File: config.mk
export PLATFORM = asap7
export DESIGN_NAME = volume_envelope_array
export DESIGN_NICKNAME = d
export VERILOG_FILES = /design/src/rtl/volume_envelope_array.sv
export SDC_FILE = /design/constraint.sdc
export NUM_CORES = 1
export LEC_CHECK = 0
export BUFFER_PORTS_ARGS = -buffer_cell BUFx4_ASAP7_75t_R
export CAP_MARGIN = 30
export CORE_ASPECT_RATIO = 0.5
export CORE_MARGIN = 0.5
export CORE_UTILIZATION = 40
export CORNER = TC
export CTS_BUF_LIST = BUFx2_ASAP7_75t_R
export DETAILED_ROUTE_END_ITERATION = 12
export GPL_ROUTABILITY_DRIVEN = 0
export PLACE_DENSITY = 0.59
export SYNTH_ARGS = -nofsm -noshare
export SYNTH_HDL_FRONTEND = slang
export SYNTH_SLANG_ARGS = --single-unit
export TNS_END_PERCENT = 1
File: constraint.sdc
# times in ps, capacitances in fF
create_clock -name clock_64 -period 290 [get_ports clock_64]
set_input_delay 14.5 -clock clock_64 [delete_from_list [all_inputs] [get_ports clock_64]]
set_output_delay 14.5 -clock clock_64 [all_outputs]
set_load 2 [all_outputs]
File: src/rtl/volume_envelope_array.sv
// Multi-channel volume envelope generator for the audio mixer.
// Each channel restarts on trigger and steps its volume every N ticks.
module volume_envelope_array #(
  parameter int NUM_CH = 4,
  parameter int VOL_W = 4,
  parameter int PER_W = 3,
  localparam int CFG_W = VOL_W + 1 + PER_W,
  localparam int CH_W = (NUM_CH > 1) ? $clog2(NUM_CH) : 1
) (
  input  logic                    clock_64,
  input  logic                    reset,
  input  logic                    wr_en,
  input  logic [CH_W-1:0]         wr_ch,
  input  logic [CFG_W-1:0]        wr_data,
  input  logic [NUM_CH-1:0]       trigger,
  output logic [NUM_CH*VOL_W-1:0] volume,
  output logic [NUM_CH-1:0]       dac_en,
  output logic [NUM_CH-1:0]       env_active
);

  typedef enum logic [1:0] {
    IDLE,
    HOLD,
    RUN,
    DONE
  } state_t;

  localparam logic [VOL_W-1:0] VMAX = {VOL_W{1'b1}};

  for (genvar c = 0; c < NUM_CH; c++) begin : g_ch
    state_t           state_q, state_d;
    logic [CFG_W-1:0] cfg_q, cfg_d, eff;
    logic [VOL_W-1:0] vol_q, vol_d, e_vol, run_lim, e_lim;
    logic [PER_W-1:0] cnt_q, cnt_d, per_q, per_d, e_per;
    logic             dir_q, dir_d, e_inc, e_on, wr_hit;
    logic [VOL_W:0]   step;

    assign wr_hit = wr_en && (int'(wr_ch) == c);
    assign eff = wr_hit ? wr_data : cfg_q;
    assign e_vol = eff[CFG_W-1 -: VOL_W];
    assign e_inc = eff[PER_W];
    assign e_per = eff[PER_W-1:0];
    assign e_on = |eff[CFG_W-1:PER_W];
    assign e_lim = e_inc ? VMAX : '0;
    assign run_lim = dir_q ? VMAX : '0;

    // Extra headroom bit; the limit check stops before any wrap
    assign step = dir_q ? ({1'b0, vol_q} + (VOL_W+1)'(1))
                        : ({1'b0, vol_q} - (VOL_W+1)'(1));

    always_comb begin
      state_d = state_q;
      cfg_d = eff;
      vol_d = vol_q;
      cnt_d = cnt_q;
      dir_d = dir_q;
      per_d = per_q;
      if (wr_hit && !e_on) begin
        state_d = IDLE;
        vol_d = '0;
      end else if (trigger[c] && e_on) begin
        vol_d = e_vol;
        dir_d = e_inc;
        per_d = e_per;
        cnt_d = e_per;
        if (e_per == '0)
          state_d = HOLD;
        else if (e_vol == e_lim)
          state_d = DONE;
        else
          state_d = RUN;
      end else if (state_q == RUN) begin
        if (cnt_q == PER_W'(1)) begin
          cnt_d = per_q;
          vol_d = step[VOL_W-1:0];
          if (step == {1'b0, run_lim})
            state_d = DONE;
        end else begin
          cnt_d = cnt_q - PER_W'(1);
        end
      end
    end

    always_ff @(posedge clock_64 or posedge reset) begin
      if (reset) begin
        state_q <= IDLE;
        cfg_q <= '0;
        vol_q <= '0;
        cnt_q <= '0;
        dir_q <= 1'b0;
        per_q <= '0;
      end else begin
        state_q <= state_d;
        cfg_q <= cfg_d;
        vol_q <= vol_d;
        cnt_q <= cnt_d;
        dir_q <= dir_d;
        per_q <= per_d;
      end
    end

    assign volume[c*VOL_W +: VOL_W] = vol_q;
    assign dac_en[c] = |cfg_q[CFG_W-1:PER_W];
    assign env_active[c] = (state_q == RUN);
  end

endmodule

==> Word level (Yosys, flattened, before mapping) <==
Index checks and enable logic that the tools add are counted.
{ "totals": {"reg_bits": 84, "in_bits": 17, "output_inout_bits": 24, "word_cells": 192} }
{ "op_classes": {"addsub": 12, "eq_ne": 19, "n_mux": 72, "bitwise_logic": 4, "reduce_logical": 61} }
{ "op_table": {"columns": ["operator", "count"], "rows": [
  ["4-bit 2-to-1 mux", 24],
  ["2-bit 2-to-1 mux", 24],
  ["5-bit OR reduction", 8],
  ["3-bit 2-to-1 mux", 12],
  ["3-bit nonzero test", 12],
  ["8-bit 2-to-1 mux", 4],
  ["2-bit AND reduction", 12],
  ["4-bit by 1-bit adder with 5-bit output (second input constant)", 4],
  ["5-bit by 4-bit == test with 1-bit output", 4],
  ["5-bit 2-to-1 mux", 4],
  ["4-bit by 1-bit subtractor with 5-bit output (second input constant)", 4],
  ["4-bit == test", 4],
  ["2-bit == test (second input constant)", 6],
  ["3-bit by 1-bit == test with 1-bit output (second input constant)", 4],
  ["1-bit logical AND", 12],
  ["3-bit zero test", 4],
  ["3-bit AND reduction", 4],
  ["3-bit by 1-bit subtractor with 3-bit output (second input constant)", 4],
  ["2-bit nonzero test", 4],
  ["1-bit zero test", 4],
  ["1-bit 2-to-1 mux", 4],
  ["1-bit inverter", 4],
  ["2-bit by 1-bit == test with 1-bit output (second input constant)", 1],
  ["2-bit zero test", 1]
]} }

==> Depth between registers and ports, before layout <==
Gate-level depths: netlist of the first run.
{ "depth": {"depth_word": 9, "mapped_depth": 9, "depth_no_buf": 7} }

==> Worst setup path before layout of the first run <==
No wires, ideal clock.
{ "synth_timing": {"path_type": "reg2reg", "start": "register g_ch[2].vol_q[1]", "end": "register g_ch[2].vol_q[2]", "setup_ps": 19.5, "arrival_time_ps": 266.8, "t_required_ps": 270.5, "setup_slack_ps": 3.6, "path_stages_with_launch": 8, "path_buffers": 0, "period_less_slack_ps": 286.4, "cell_sequence": "DFFASRHQNx1 INVx1 FAx1 XOR2x2 XNOR2x2 AO21x1 NAND2x1 OA211x2"} }
{ "synth_via": {"elab_chain_len": 6, "elab_cells_between_ends": 7, "classes_between": "add/sub (2); mux (5)"} }
{ "synth_rtl": {"columns": ["element", "line", "text"], "rows": [
  ["start, declared", "33", "logic [VOL_W-1:0] vol_q, vol_d, e_vol, run_lim, e_lim;"],
  ["start signal, assigned", "95", "vol_q <= vol_d;"],
  ["4-bit by 1-bit subtractor with 5-bit output or 4-bit by 1-bit adder with 5-bit output (tied branches)", "49, 48", null],
  ["5-bit 2-to-1 mux (*)", "48", "assign step = dir_q ? ({1'b0, vol_q} + (VOL_W+1)'(1))"],
  ["4-bit 2-to-1 mux (*)", "73", "if (cnt_q == PER_W'(1)) begin"],
  ["4-bit 2-to-1 mux (*)", "72", "end else if (state_q == RUN) begin"],
  ["4-bit 2-to-1 mux (*)", "61", "end else if (trigger[c] && e_on) begin"],
  ["4-bit 2-to-1 mux (*)", "58", "if (wr_hit && !e_on) begin"]
]} }
Mark *: on every way between the ends. The rest lies on a longest branch, timed or not. The select of a mux whose other input is x is not followed.
A chain may end at the register's enable or synchronous reset.

==> Final worst setup path of the first run <==
{ "layout_timing": {"start": "register g_ch[1].cfg_q[3]", "end": "register g_ch[1].per_q[1]"} }
{ "layout_via": {"elab_chain_len": 6, "elab_cells_between_ends": 7, "classes_between": "mux (1); bitwise (1); reduce/logical (5)"} }
{ "layout_rtl": {"columns": ["element", "line", "text"], "rows": [
  ["start, declared", "32", "logic [CFG_W-1:0] cfg_q, cfg_d, eff;"],
  ["start signal, assigned", "94", "cfg_q <= cfg_d;"],
  ["8-bit 2-to-1 mux (*)", "39", "assign eff = wr_hit ? wr_data : cfg_q;"],
  ["5-bit OR reduction (*)", "43", "assign e_on = |eff[CFG_W-1:PER_W];"],
  ["1-bit zero test", "58", null],
  ["1-bit logical AND", "58", null],
  ["1-bit inverter (no source line)", null, null],
  ["2-bit AND reduction (no source line) (*)", null, null],
  ["end signal, assigned", "98", "per_q <= per_d;"],
  ["end, declared", "34", "logic [PER_W-1:0] cnt_q, cnt_d, per_q, per_d, e_per;"]
]} }
Mark *: on every way between the ends. The rest lies on a longest branch, timed or not.

==> impl_metrics.env, run 1 <==
export IMPL_cts_tree="done"
export IMPL_crit_path_end_kind="register"
export IMPL_multi_input_area_um2=38.3
export IMPL_firstDrtPassIters=3
export IMPL_die_h_um=10.8
export IMPL_hold_viol=0
export IMPL_portBuffers=40
export IMPL_dp_cells=752
export IMPL_timing_fmax_mhz=3620
export IMPL_startpoint_type="register"
export IMPL_ioPinCount=41
export IMPL_synthArstFlopShare_pct=100
export IMPL_ys_ff_latch=84
export IMPL_holdPathStages=3
export IMPL_worstMarginPinSlew_ps=145
export IMPL_critPathRequiredTime_ps=342
export IMPL_avgRoutedWirePerCell_um=1.87
export IMPL_cts_buffers=9
export IMPL_clock_latency_ps=70
export IMPL_fin_nets=739
export IMPL_slew_headroom_pct=54.6
export IMPL_crit_path_max_fanout=7
export IMPL_start_util_pct=40.3
export IMPL_post_cts_setup_buffer_count=0
export IMPL_htree_levels=3
export IMPL_die_w_um=20.5
export IMPL_wl_m4_um=93
export IMPL_drtIter0Drc=204
export IMPL_wl_m2_um=666
export IMPL_grt_pass1_vias=4957
export IMPL_fillers=994
export IMPL_netlist_top_cells_area="DFFASRHQNx1, AO21x1, OA211x2"
export IMPL_num_vias=5649
export IMPL_clk_pin_slew_ps=46
export IMPL_pwr_density_cell_nw_per_um2=13400
export IMPL_seq_area_frac_synth_pct=41.8
export IMPL_hpwl_um=1070
export IMPL_clock_sinks=84
export IMPL_ff2ff_path_depth=6
export IMPL_drive_gt1_share_pct=34.9
export IMPL_die_area_um2=221
export IMPL_seq_area_um2=31.8
export IMPL_fin_setup_tns_ps=0
export IMPL_post_synth_instance_area_um2=76.2
export IMPL_antenna_left=0
export IMPL_antenna_cells=0
export IMPL_wirelength_um=1490
export IMPL_syn_inst=548
export IMPL_m3_length_um=703
export IMPL_rows=36
export IMPL_synth_top_area_cell="DFFASRHQNx1"
export IMPL_drc=0
export IMPL_ys_types=41
export IMPL_cts_root_buffer="BUFx2"
export IMPL_setup_viol=0
export IMPL_syn_area_per_cell_um2=0.139
export IMPL_synth_ff_type="DFFASRHQNx1"
export IMPL_grt_usage_pct=8.39
export IMPL_power_total_mw=1.21
export IMPL_grt_max_degree=85
export IMPL_finalCritPeriodShare_pct=95.2
export IMPL_yosys_area_top_type_share_pct=41.8
export IMPL_crit_arrival_ps=328
export IMPL_stdcell_count=795
export IMPL_area_delta_synth_final_pct=18.1
export IMPL_hp_class="in2reg"
export IMPL_drv_cap=0
export IMPL_rsz0062_at_grt="false"
export IMPL_fp_coreArea_um2=189
export IMPL_drv_slew=0
export IMPL_cts_buffer_depth=2
export IMPL_peakVddDrop_mv=2.87
export IMPL_fin_crit_ps=276
export IMPL_yosys_warnings=1
export IMPL_avgViaCountPerCell=7.11
export IMPL_critPathKind="reg2reg"
export IMPL_p_leak_nw=61.1
export IMPL_status="completed"
export IMPL_grt_first_pass_wirelength_um=2410
export IMPL_fin_skew_ps=8.76
export IMPL_grt_ovfl_total=0
==> state kept, by name, summed over array words and instances (netlist names) <==
| register | flops |
|---|---|
| g_ch.dir_q | 4 |
| g_ch.per_q | 12 |
| g_ch.cnt_q | 12 |
| g_ch.cfg_q | 32 |
| g_ch.state_q | 8 |
| g_ch.vol_q | 16 |
==> cells by family (layout without fill, tap and decap cells) <==
logic type | count (synthesis) | in the layout | synth area share, %
AOI/OAI and AO/OA | 172 | 172 | 24.1
and+or+nand+nor | 170 | 170 | 21.5
buffers and inverters | 100 | 192 | 8.01
DFF | 84 | 84 | 41.8
xor gates and xnor gates | 17 | 17 | 3.58
adders and majority gates | 4 | 4 | 1.07
other | 1 | 84 | 0.0574
==> layout make-up <==
| cell class | instances | share of cell area (%) |
|---|---|---|
| timing repair buffer | 107 | 10.9 |
| inverter | 69 | 3.45 |
| tap | 72 | 2.33 |
| sequential | 84 | 35.4 |
| clock buffer | 9 | 0.729 |
| multi-input combinational | 363 | 42.6 |
| tie | 84 | 4.08 |
| clock inverter | 7 | 0.583 |
==> cells in the final DEF, fill, tap and decap left out, types with 2 or more instances in the layout <==
cell type / synthesis / routed
OR4x1: 11 / 11
OR2x2: 6 / 6
INVx1: 68 / 66
BUFx4: 0 / 40
XOR2x2: 5 / 5
NOR2x1: 30 / 30
OR3x1: 15 / 15
OA31x2: 3 / 3
AND2x2: 20 / 20
FAx1: 4 / 4
OA21x2: 36 / 36
NAND2x2: 3 / 4
AO21x1: 62 / 62
AO32x1: 3 / 3
OA211x2: 33 / 33
BUFx6f: 5 / 4
OAI21x1: 7 / 7
AND5x1: 7 / 7
NAND3x1: 3 / 3
AOI21x1: 20 / 20
INVx2: 0 / 5
NOR3x1: 3 / 3
DFFASRHQNx1: 84 / 84
NOR2x2: 2 / 2
TIEHIx1: 1 / 84
AND3x1: 20 / 20
BUFx3: 9 / 36
NAND2x1: 25 / 24
BUFx2: 14 / 36
XNOR2x2: 12 / 12
AND4x1: 22 / 22
INVx3: 0 / 2
AO22x1: 2 / 2
==> what timing repair did <==
| item | in CTS | in global routing |
|---|---|---|
| gates resized for setup | 0 | 3 |
| hold endpoints to repair | 139 | 5 |
| hold buffers | 25 | 2 |
| setup endpoints to repair | 0 | 6 |
==> critical path: stages (launching register included) <==
cell,delay [ps]
DFFASRHQNx1,70
AND4x1,42
OAI21x1,18
AO221x2,49
NAND2x2,25
BUFx3,29
OA21x2,24
==> per-stage QoR <==
stage / worst slack [ps] / hold WS [ps] / cell area [µm²] / util (%)
4_1_cts: 4.59 / 1.14 / 89.8 / 47.5
3_5_place_dp: 8.92 / 57.3 / 86.8 / 45.9
2_1_floorplan: 3.63 / 25.6 / 79.9 / -
6_report: 13.8 / 6.35 / 90.0 / 47.6
5_1_grt: 4.51 / 0.320 / 90.0 / 47.6
3_3_place_gp: 10.5 / 56.7 / 86.8 / 45.9
==> final timing paths <==
kind / slack (ps) / startpoint / end
min in group asynchronous: 19 / reset / g_ch[2].per_q[1]$_DFFE_PP0P_
worst max register to register: 14 / g_ch[1].cfg_q[3]$_DFF_PP0_ / g_ch[1].per_q[1]$_DFFE_PP0P_
max in group asynchronous: 221 / reset / g_ch[3].per_q[1]$_DFFE_PP0P_
worst min register to register: 54 / g_ch[3].per_q[1]$_DFFE_PP0P_ / g_ch[3].per_q[1]$_DFFE_PP0P_
worst max-delay path: 14 / g_ch[1].cfg_q[3]$_DFF_PP0_ / g_ch[1].per_q[1]$_DFFE_PP0P_
worst min-delay path: 6 / wr_data[1] / g_ch[3].cfg_q[1]$_DFF_PP0_
==> layer usage <==
layer,part of all wire [%],track usage (%)
M4,6.3,2.06
M6,0,0
M2,45,21.3
M5,1.5,1.36
M3,47,16.3
M7,0,0
==> Yosys cell counts, types with 9 or more instances <==
master / count
DFFASRHQNx1: 84
INVx1: 68
AO21x1: 62
OA21x2: 36
OA211x2: 33
NOR2x1: 30
NAND2x1: 25
AND4x1: 22
AND2x2: 20
AND3x1: 20
AOI21x1: 20
OR3x1: 15
BUFx2: 14
XNOR2x2: 12
OR4x1: 11
BUFx3: 9
==> report_power, final <==
part | internal (mW) | leakage (nW) | switching, mW | total [mW]
registers | 0.399 | 15.1 | 0.0666 | 0.466
clock network | 0.0410 | 1.18 | 0.124 | 0.165
logic | 0.306 | 44.8 | 0.269 | 0.575
total | 0.746 | 61.1 | 0.459 | 1.21
No activity file was read; power rests on OpenSTA's default activity.
==> inputs of run 2 (changes only) <==
Settings changed: PLACE_DENSITY 0.59 to unset.
==> run 2 against run 1 <==
- setup slack worse by 4.0 ps
- clock power down 4%
- clock-buffer cell count up 1
- first-iteration DRC count fell by 21%
- hold slack worse by 1.2 ps
- register-to-register slack worse by 4 ps
- non-clock buffer count down 9
- final cell count shrank 1.1%
- largest cell class unchanged
==> impl_metrics.env, run 2 (synthesis results as in run 1) <==
export IMPL_crit_arrival_ps=331
export IMPL_crit_path_end_kind="register"
export IMPL_critPathRequiredTime_ps=341
export IMPL_crit_path_start="g_ch[1].cfg_q[3]$_DFF_PP0_"
export IMPL_start_util_pct=40.3
export IMPL_r2r_start="g_ch[1].cfg_q[3]$_DFF_PP0_"
export IMPL_crit_path_max_fanout=7
export IMPL_drive_gt1_share_pct=33.8
export IMPL_peakVddDrop_mv=3.12
export IMPL_cts_buffer_depth=2
export IMPL_wirelength_um=1470
export IMPL_setup_viol=0
export IMPL_timing_fmax_mhz=3570
export IMPL_p_leak_nw=60.1
export IMPL_area_delta_synth_final_pct=17.0
export IMPL_fin_crit_ps=280
export IMPL_ff2ff_path_depth=6
export IMPL_ioPinCount=41
export IMPL_fin_nets=730
export IMPL_pwr_density_cell_nw_per_um2=13400
export IMPL_status="completed"
export IMPL_antenna_left=0
export IMPL_die_area_um2=221
export IMPL_clock_sinks=84
export IMPL_hold_viol=0
export IMPL_drv_slew=0
export IMPL_die_w_um=20.5
export IMPL_clk_pin_slew_ps=43
export IMPL_cpPeakStageDelay_ps=70
export IMPL_fillers=1018
export IMPL_grt_first_pass_wirelength_um=2400
export IMPL_htree_levels=3
export IMPL_finalCritPeriodShare_pct=96.6
export IMPL_critPathKind="reg2reg"
export IMPL_path_cells="AND4x1 > OAI21x1 > AO221x1 > NAND2x2 > BUFx3 > OA21x2"
export IMPL_portBuffers=40
export IMPL_num_vias=5592
export IMPL_grt_ovfl_total=0
export IMPL_grt_max_degree=85
export IMPL_firstDrtPassIters=4
export IMPL_fin_setup_tns_ps=0
export IMPL_rows=36
export IMPL_crit_end="g_ch[1].per_q[1]$_DFFE_PP0P_"
export IMPL_fp_coreArea_um2=189
export IMPL_antenna_cells=0
export IMPL_rsz0062_at_grt="true"
export IMPL_grt_usage_pct=8.41
export IMPL_cts_root_buffer="BUFx2"
export IMPL_worst_r2r_setup_slack_ps=10
export IMPL_r2r_end="g_ch[1].per_q[1]$_DFFE_PP0P_"
export IMPL_layout_common_cells="DFFASRHQNx1, TIEHIx1, INVx1, AO21x1, BUFx4"
export IMPL_cts_buffers=9
export IMPL_fin_skew_ps=8.39
export IMPL_avgViaCountPerCell=7.11
export IMPL_holdWs_ps=5.17
export IMPL_startpoint_type="register"
export IMPL_grt_pass1_vias=4868
export IMPL_largest_reg_flops=32
export IMPL_clock_latency_ps=68
export IMPL_top_register="g_ch.cfg_q"
export IMPL_worstMarginPinSlew_ps=158
export IMPL_hpwl_um=1070
export IMPL_drc=0
export IMPL_cts_tree="done"
export IMPL_die_h_um=10.8
export IMPL_avgRoutedWirePerCell_um=1.87
export IMPL_drv_cap=0
export IMPL_crit_slowest_cell="DFFASRHQNx1"
export IMPL_slew_headroom_pct=50.6
export IMPL_post_cts_setup_buffer_count=0
export IMPL_drtIter0Drc=162
export IMPL_reg_top3="g_ch.cfg_q x32, g_ch.vol_q x16"
export IMPL_hp_class="in2reg"
==> run 2: changes by cell type in the layout (fill, tap and decap cells not counted), sizes merged <==
| cell | previous run | this run |
|---|---|---|
| INV | 76 | 75 |
| BUF | 116 | 108 |
==> run 2: final cells by class <==
class / instances / area [µm²] / area share, %
clock buffers: 10 / 0.729 / 0.818
clock inverters: 6 / 0.394 / 0.441
inverters: 69 / 3.09 / 3.47
multi-input cells: 363 / 38.3 / 43.0
flip-flops and latches: 84 / 31.8 / 35.7
well taps: 72 / 2.10 / 2.35
tie cells: 84 / 3.67 / 4.12
repair buffers: 98 / 9.04 / 10.1
==> run 2: routing by layer <==
metal / track usage, % / vias to the layer above / routed length, µm
M1: - / 2135 / -
M2: 21.6 / 3123 / 641
M3: 15.8 / 290 / 681
M4: 2.27 / 44 / 121
M5: 1.42 / 0 / 27
M6: 0 / 0 / 0
M7: 0 / - / 0
==> run 2: repair_timing <==
action | CTS | global route
hold buffers | 22 | 2
endpoints found under the setup margin | 0 | 3
gates resized for setup | 0 | 1
hold endpoints to repair | 136 | 5
==> run 2: metrics by stage <==
stage	instance area (µm²)	worst slack, ps	std cells	utilization (%)	power (mW)
after floorplan	79.9	3.63	631	-	0.929
after global placement	86.2	10.3	746	45.6	1.03
after detailed placement	86.2	7.48	746	45.6	1.04
after CTS	89.0	4.43	784	47.1	1.20
after global routing	89.2	-0.0685	786	47.2	1.24
final	89.2	9.84	786	47.2	1.19
==> run 2: power breakdown <==
part | switching, mW | total, mW | internal [mW] | leakage (nW)
combinational | 0.264 | 0.564 | 0.300 | 43.9
clock | 0.118 | 0.159 | 0.0412 | 1.07
sequential | 0.0688 | 0.468 | 0.399 | 15.1
total | 0.450 | 1.19 | 0.740 | 60.1
==> run 2: worst min path at each step <==
stage / end / slack, ps / start / cells past startpoint
after floorplan: g_ch[1].cfg_q[5]$_DFF_PP0_ / 26 / wr_data[5] / 1
after global placement: g_ch[3].per_q[1]$_DFFE_PP0P_ / 57 / g_ch[3].per_q[1]$_DFFE_PP0P_ / 1
after detailed placement: g_ch[3].per_q[1]$_DFFE_PP0P_ / 57 / g_ch[3].per_q[1]$_DFFE_PP0P_ / 1
after CTS: g_ch[0].dir_q$_DFFE_PP0P_ / 1 / trigger[0] / 4
after global routing: g_ch[0].cfg_q[6]$_DFF_PP0_ / 0.4 / wr_data[6] / 3
final: g_ch[0].dir_q$_DFFE_PP0P_ / 5 / trigger[0] / 4
==> run 2: critical path, delay by kind of cell, from the launching register on <==
family,cells,cell delay [ps]
AO/OA/AOI/OAI,3,91
buffers and inverters,1,29
flip-flops,1,70
AND/OR/NAND/NOR,2,72
==> inputs of run 3 (changes only) <==
Settings changed: ABC_AREA set to 1, CORE_MARGIN 0.5 to 1, HOLD_SLACK_MARGIN set to 15.0.
==> run 3 against run 2 <==
- final area is 28% higher
- hold slack better by 1.4 ps
- sequential share of layout area is 7.8 points lower
- setup slack worse by 5.4 ps
==> impl_metrics.env, run 3 <==
export IMPL_start_util_pct=40.5
export IMPL_stdcell_count=1009
export IMPL_holdWs_ps=6.60
export IMPL_ys_ff_latch=84
export IMPL_die_h_um=12.9
export IMPL_wl_m4_um=79
export IMPL_ys_types=35
export IMPL_timing_fmax_mhz=3500
export IMPL_htree_levels=3
export IMPL_critPathRequiredTime_ps=341
export IMPL_drive_gt1_share_pct=31.4
export IMPL_m3_length_um=836
export IMPL_antenna_cells=0
export IMPL_area_delta_synth_final_pct=19.8
export IMPL_cts_buffer_depth=2
export IMPL_multi_input_area_um2=55.3
export IMPL_critPathKind="reg2reg"
export IMPL_die_w_um=23.8
export IMPL_swShare_pct=43.7
export IMPL_crit_path_max_fanout=9
export IMPL_cts_root_buffer="BUFx2"
export IMPL_layout_common_cells="NAND2x1, OAI21x1, DFFASRHQNx1, TIEHIx1, BUFx3"
export IMPL_worstMarginPinSlew_ps=316
export IMPL_pwr_share_comb_pct=63.3
export IMPL_ioPinCount=41
export IMPL_crit_arrival_ps=337
export IMPL_synth_most_common_cell="NAND2x1"
export IMPL_clk_pin_slew_ps=41
export IMPL_startpoint_type="register"
export IMPL_hold_viol=0
export IMPL_fillers=1249
export IMPL_firstDrtPassIters=4
export IMPL_num_vias=6371
export IMPL_avgViaCountPerCell=6.31
export IMPL_dp_cells=959
export IMPL_seq_area_um2=31.8
export IMPL_power_switching_mw=0.817
export IMPL_die_area_um2=307
export IMPL_synth_top_area_cell="DFFASRHQNx1"
export IMPL_internal_power_mw=1.05
export IMPL_drc=0
export IMPL_peakVddDrop_mv=5.94
export IMPL_wirelength_um=1710
export IMPL_fp_coreArea_um2=235
export IMPL_netlist_top_cells_area="DFFASRHQNx1, OAI21x1, NAND2x1"
export IMPL_grt_max_degree=85
export IMPL_grt_ovfl_total=0
export IMPL_clock_sinks=84
export IMPL_avgRoutedWirePerCell_um=1.69
export IMPL_portBuffers=40
export IMPL_synth_ff_type="DFFASRHQNx1"
export IMPL_slew_headroom_pct=1.38
export IMPL_fin_nets=946
export IMPL_grt_pass1_vias=6101
export IMPL_largest_reg_flops=32
export IMPL_syn_inst=697
export IMPL_rsz0062_at_grt="true"
export IMPL_syn_area_per_cell_um2=0.137
export IMPL_post_synth_instance_area_um2=95.1
export IMPL_ys_top_cells_by_count="NAND2x1, OAI21x1, INVx1"
export IMPL_wl_m2_um=743
export IMPL_hp_class="in2async"
export IMPL_pwr_share_seq_pct=27.9
export IMPL_rows=40
export IMPL_finalCritPeriodShare_pct=98.5
export IMPL_grt_first_pass_wirelength_um=2870
export IMPL_power_frac_clock_pct=8.8
export IMPL_cts_tree="done"
export IMPL_hpwl_um=1320
export IMPL_yosys_warnings=1
export IMPL_setup_viol=0
export IMPL_clock_latency_ps=72
export IMPL_cts_buffers=9
export IMPL_drtIter0Drc=67
export IMPL_fin_crit_ps=286
export IMPL_reg_top3="g_ch.cfg_q x32, g_ch.vol_q x16"
export IMPL_status="completed"
export IMPL_antenna_left=0
export IMPL_seq_area_frac_synth_pct=33.5
export IMPL_drv_cap=0
export IMPL_grt_usage_pct=7.17
export IMPL_drv_slew=0
export IMPL_layout_commonest_cell="NAND2x1"
export IMPL_crit_path_end_kind="register"
export IMPL_fin_skew_ps=7.84
export IMPL_pwr_density_cell_nw_per_um2=16400
export IMPL_top_register="g_ch.cfg_q"
export IMPL_p_leak_nw=76.9
export IMPL_yosys_area_top_type_share_pct=33.5
export IMPL_synthArstFlopShare_pct=100
[run 3: changes by cell type after synthesis, moves of 21 or more]
cell / change
OA211x2: -32
NAND3x1: +39
AO21x1: -27
AND4x1: -21
OAI21x1: +94
NAND2x1: +99
[run 3: metrics by stage]
step | power (mW) | setup slack [ps] | setup TNS [ps] | area (µm²) | util (%)
floorplan | 1.47 | -4.20 | -11.6 | 98.9 | -
CTS | 1.88 | 6.67 | 0 | 114 | 48.4
finish | 1.87 | 4.48 | 0 | 114 | 48.5
global route | 1.96 | -4.58 | -17.0 | 114 | 48.5
detailed placement | 1.71 | -13.1 | -122 | 110 | 46.9
global placement | 1.70 | -10.2 | -60.1 | 110 | 46.9
[run 3: what timing repair did]
action / in CTS / in global routing
resized for setup: 0 / 1
hold buffers: 35 / 0
endpoints found under the setup margin: 0 / 15
hold endpoints to repair: 160 / 0
setup buffers: 0 / 0
[run 3: final cells by class]
class / count / area share [%]
Multi-Input combinational cell: 485 / 48.5
Clock buffer: 11 / 0.703
Clock inverter: 4 / 0.281
Timing Repair Buffer: 168 / 13.5
Inverter: 93 / 3.79
Tap cell: 80 / 2.05
Sequential cell: 84 / 27.9
Tie cell: 84 / 3.22
[run 3: critical path: stages (launching register included)]
cell         delay (ps)
DFFASRHQNx1          72
BUFx3                27
OAI21x1               9
NAND2x1              18
NAND3x2              29
OAI21x1              37
AOI21x1              36
NAND2x1              21
NAND2x2              15
[run 3: final timing paths]
check                           depth (start not counted)  slack, ps                            to                        from
min in group clock_64                                   5         22    g_ch[2].cfg_q[6]$_DFF_PP0_                  wr_data[6]
worst max register to register                          8          4  g_ch[0].vol_q[1]$_DFFE_PP0P_  g_ch[0].cfg_q[5]$_DFF_PP0_
max in group asynchronous                               6        167  g_ch[3].vol_q[0]$_DFFE_PP0P_                       reset
worst min-delay path                                    6          7    g_ch[0].cfg_q[3]$_DFF_PP0_                       reset
worst max-delay path                                    8          4  g_ch[0].vol_q[1]$_DFFE_PP0P_  g_ch[0].cfg_q[5]$_DFF_PP0_
worst min register to register                          1         58    g_ch[0].cfg_q[0]$_DFF_PP0_  g_ch[0].cfg_q[0]$_DFF_PP0_
[run 3: per-layer routing]
layer  global-route usage, %  share of wire (%)
M2                      17.2                 44
M3                      14.2                 49
M4                      1.72                4.6
M5                      1.92                2.8
M6                         0                  0
M7                         0                  0
[run 3: logic make-up (layout without fill, tap and decap cells)]
family                     Yosys count  count (layout)  synth area share, %
buffers and inverters              127             276                 8.50
other                                1              84               0.0460
AOI/OAI and AO/OA                  172             172                 19.8
and+or+nand+nor                    289             289                 33.9
DFF                                 84              84                 33.5
xor gates and xnor gates            20              20                 3.37
adders and majority gates            4               4                0.858
[run 3: power by group through the flow]
stage	Sequential [mW]	Clock [mW]	Combinational (mW)
after floorplan	0.534	0	0.939
after global placement	0.533	0	1.17
after detailed placement	0.534	0	1.18
after CTS	0.522	0.170	1.19
after global routing	0.529	0.180	1.25
final	0.522	0.165	1.18
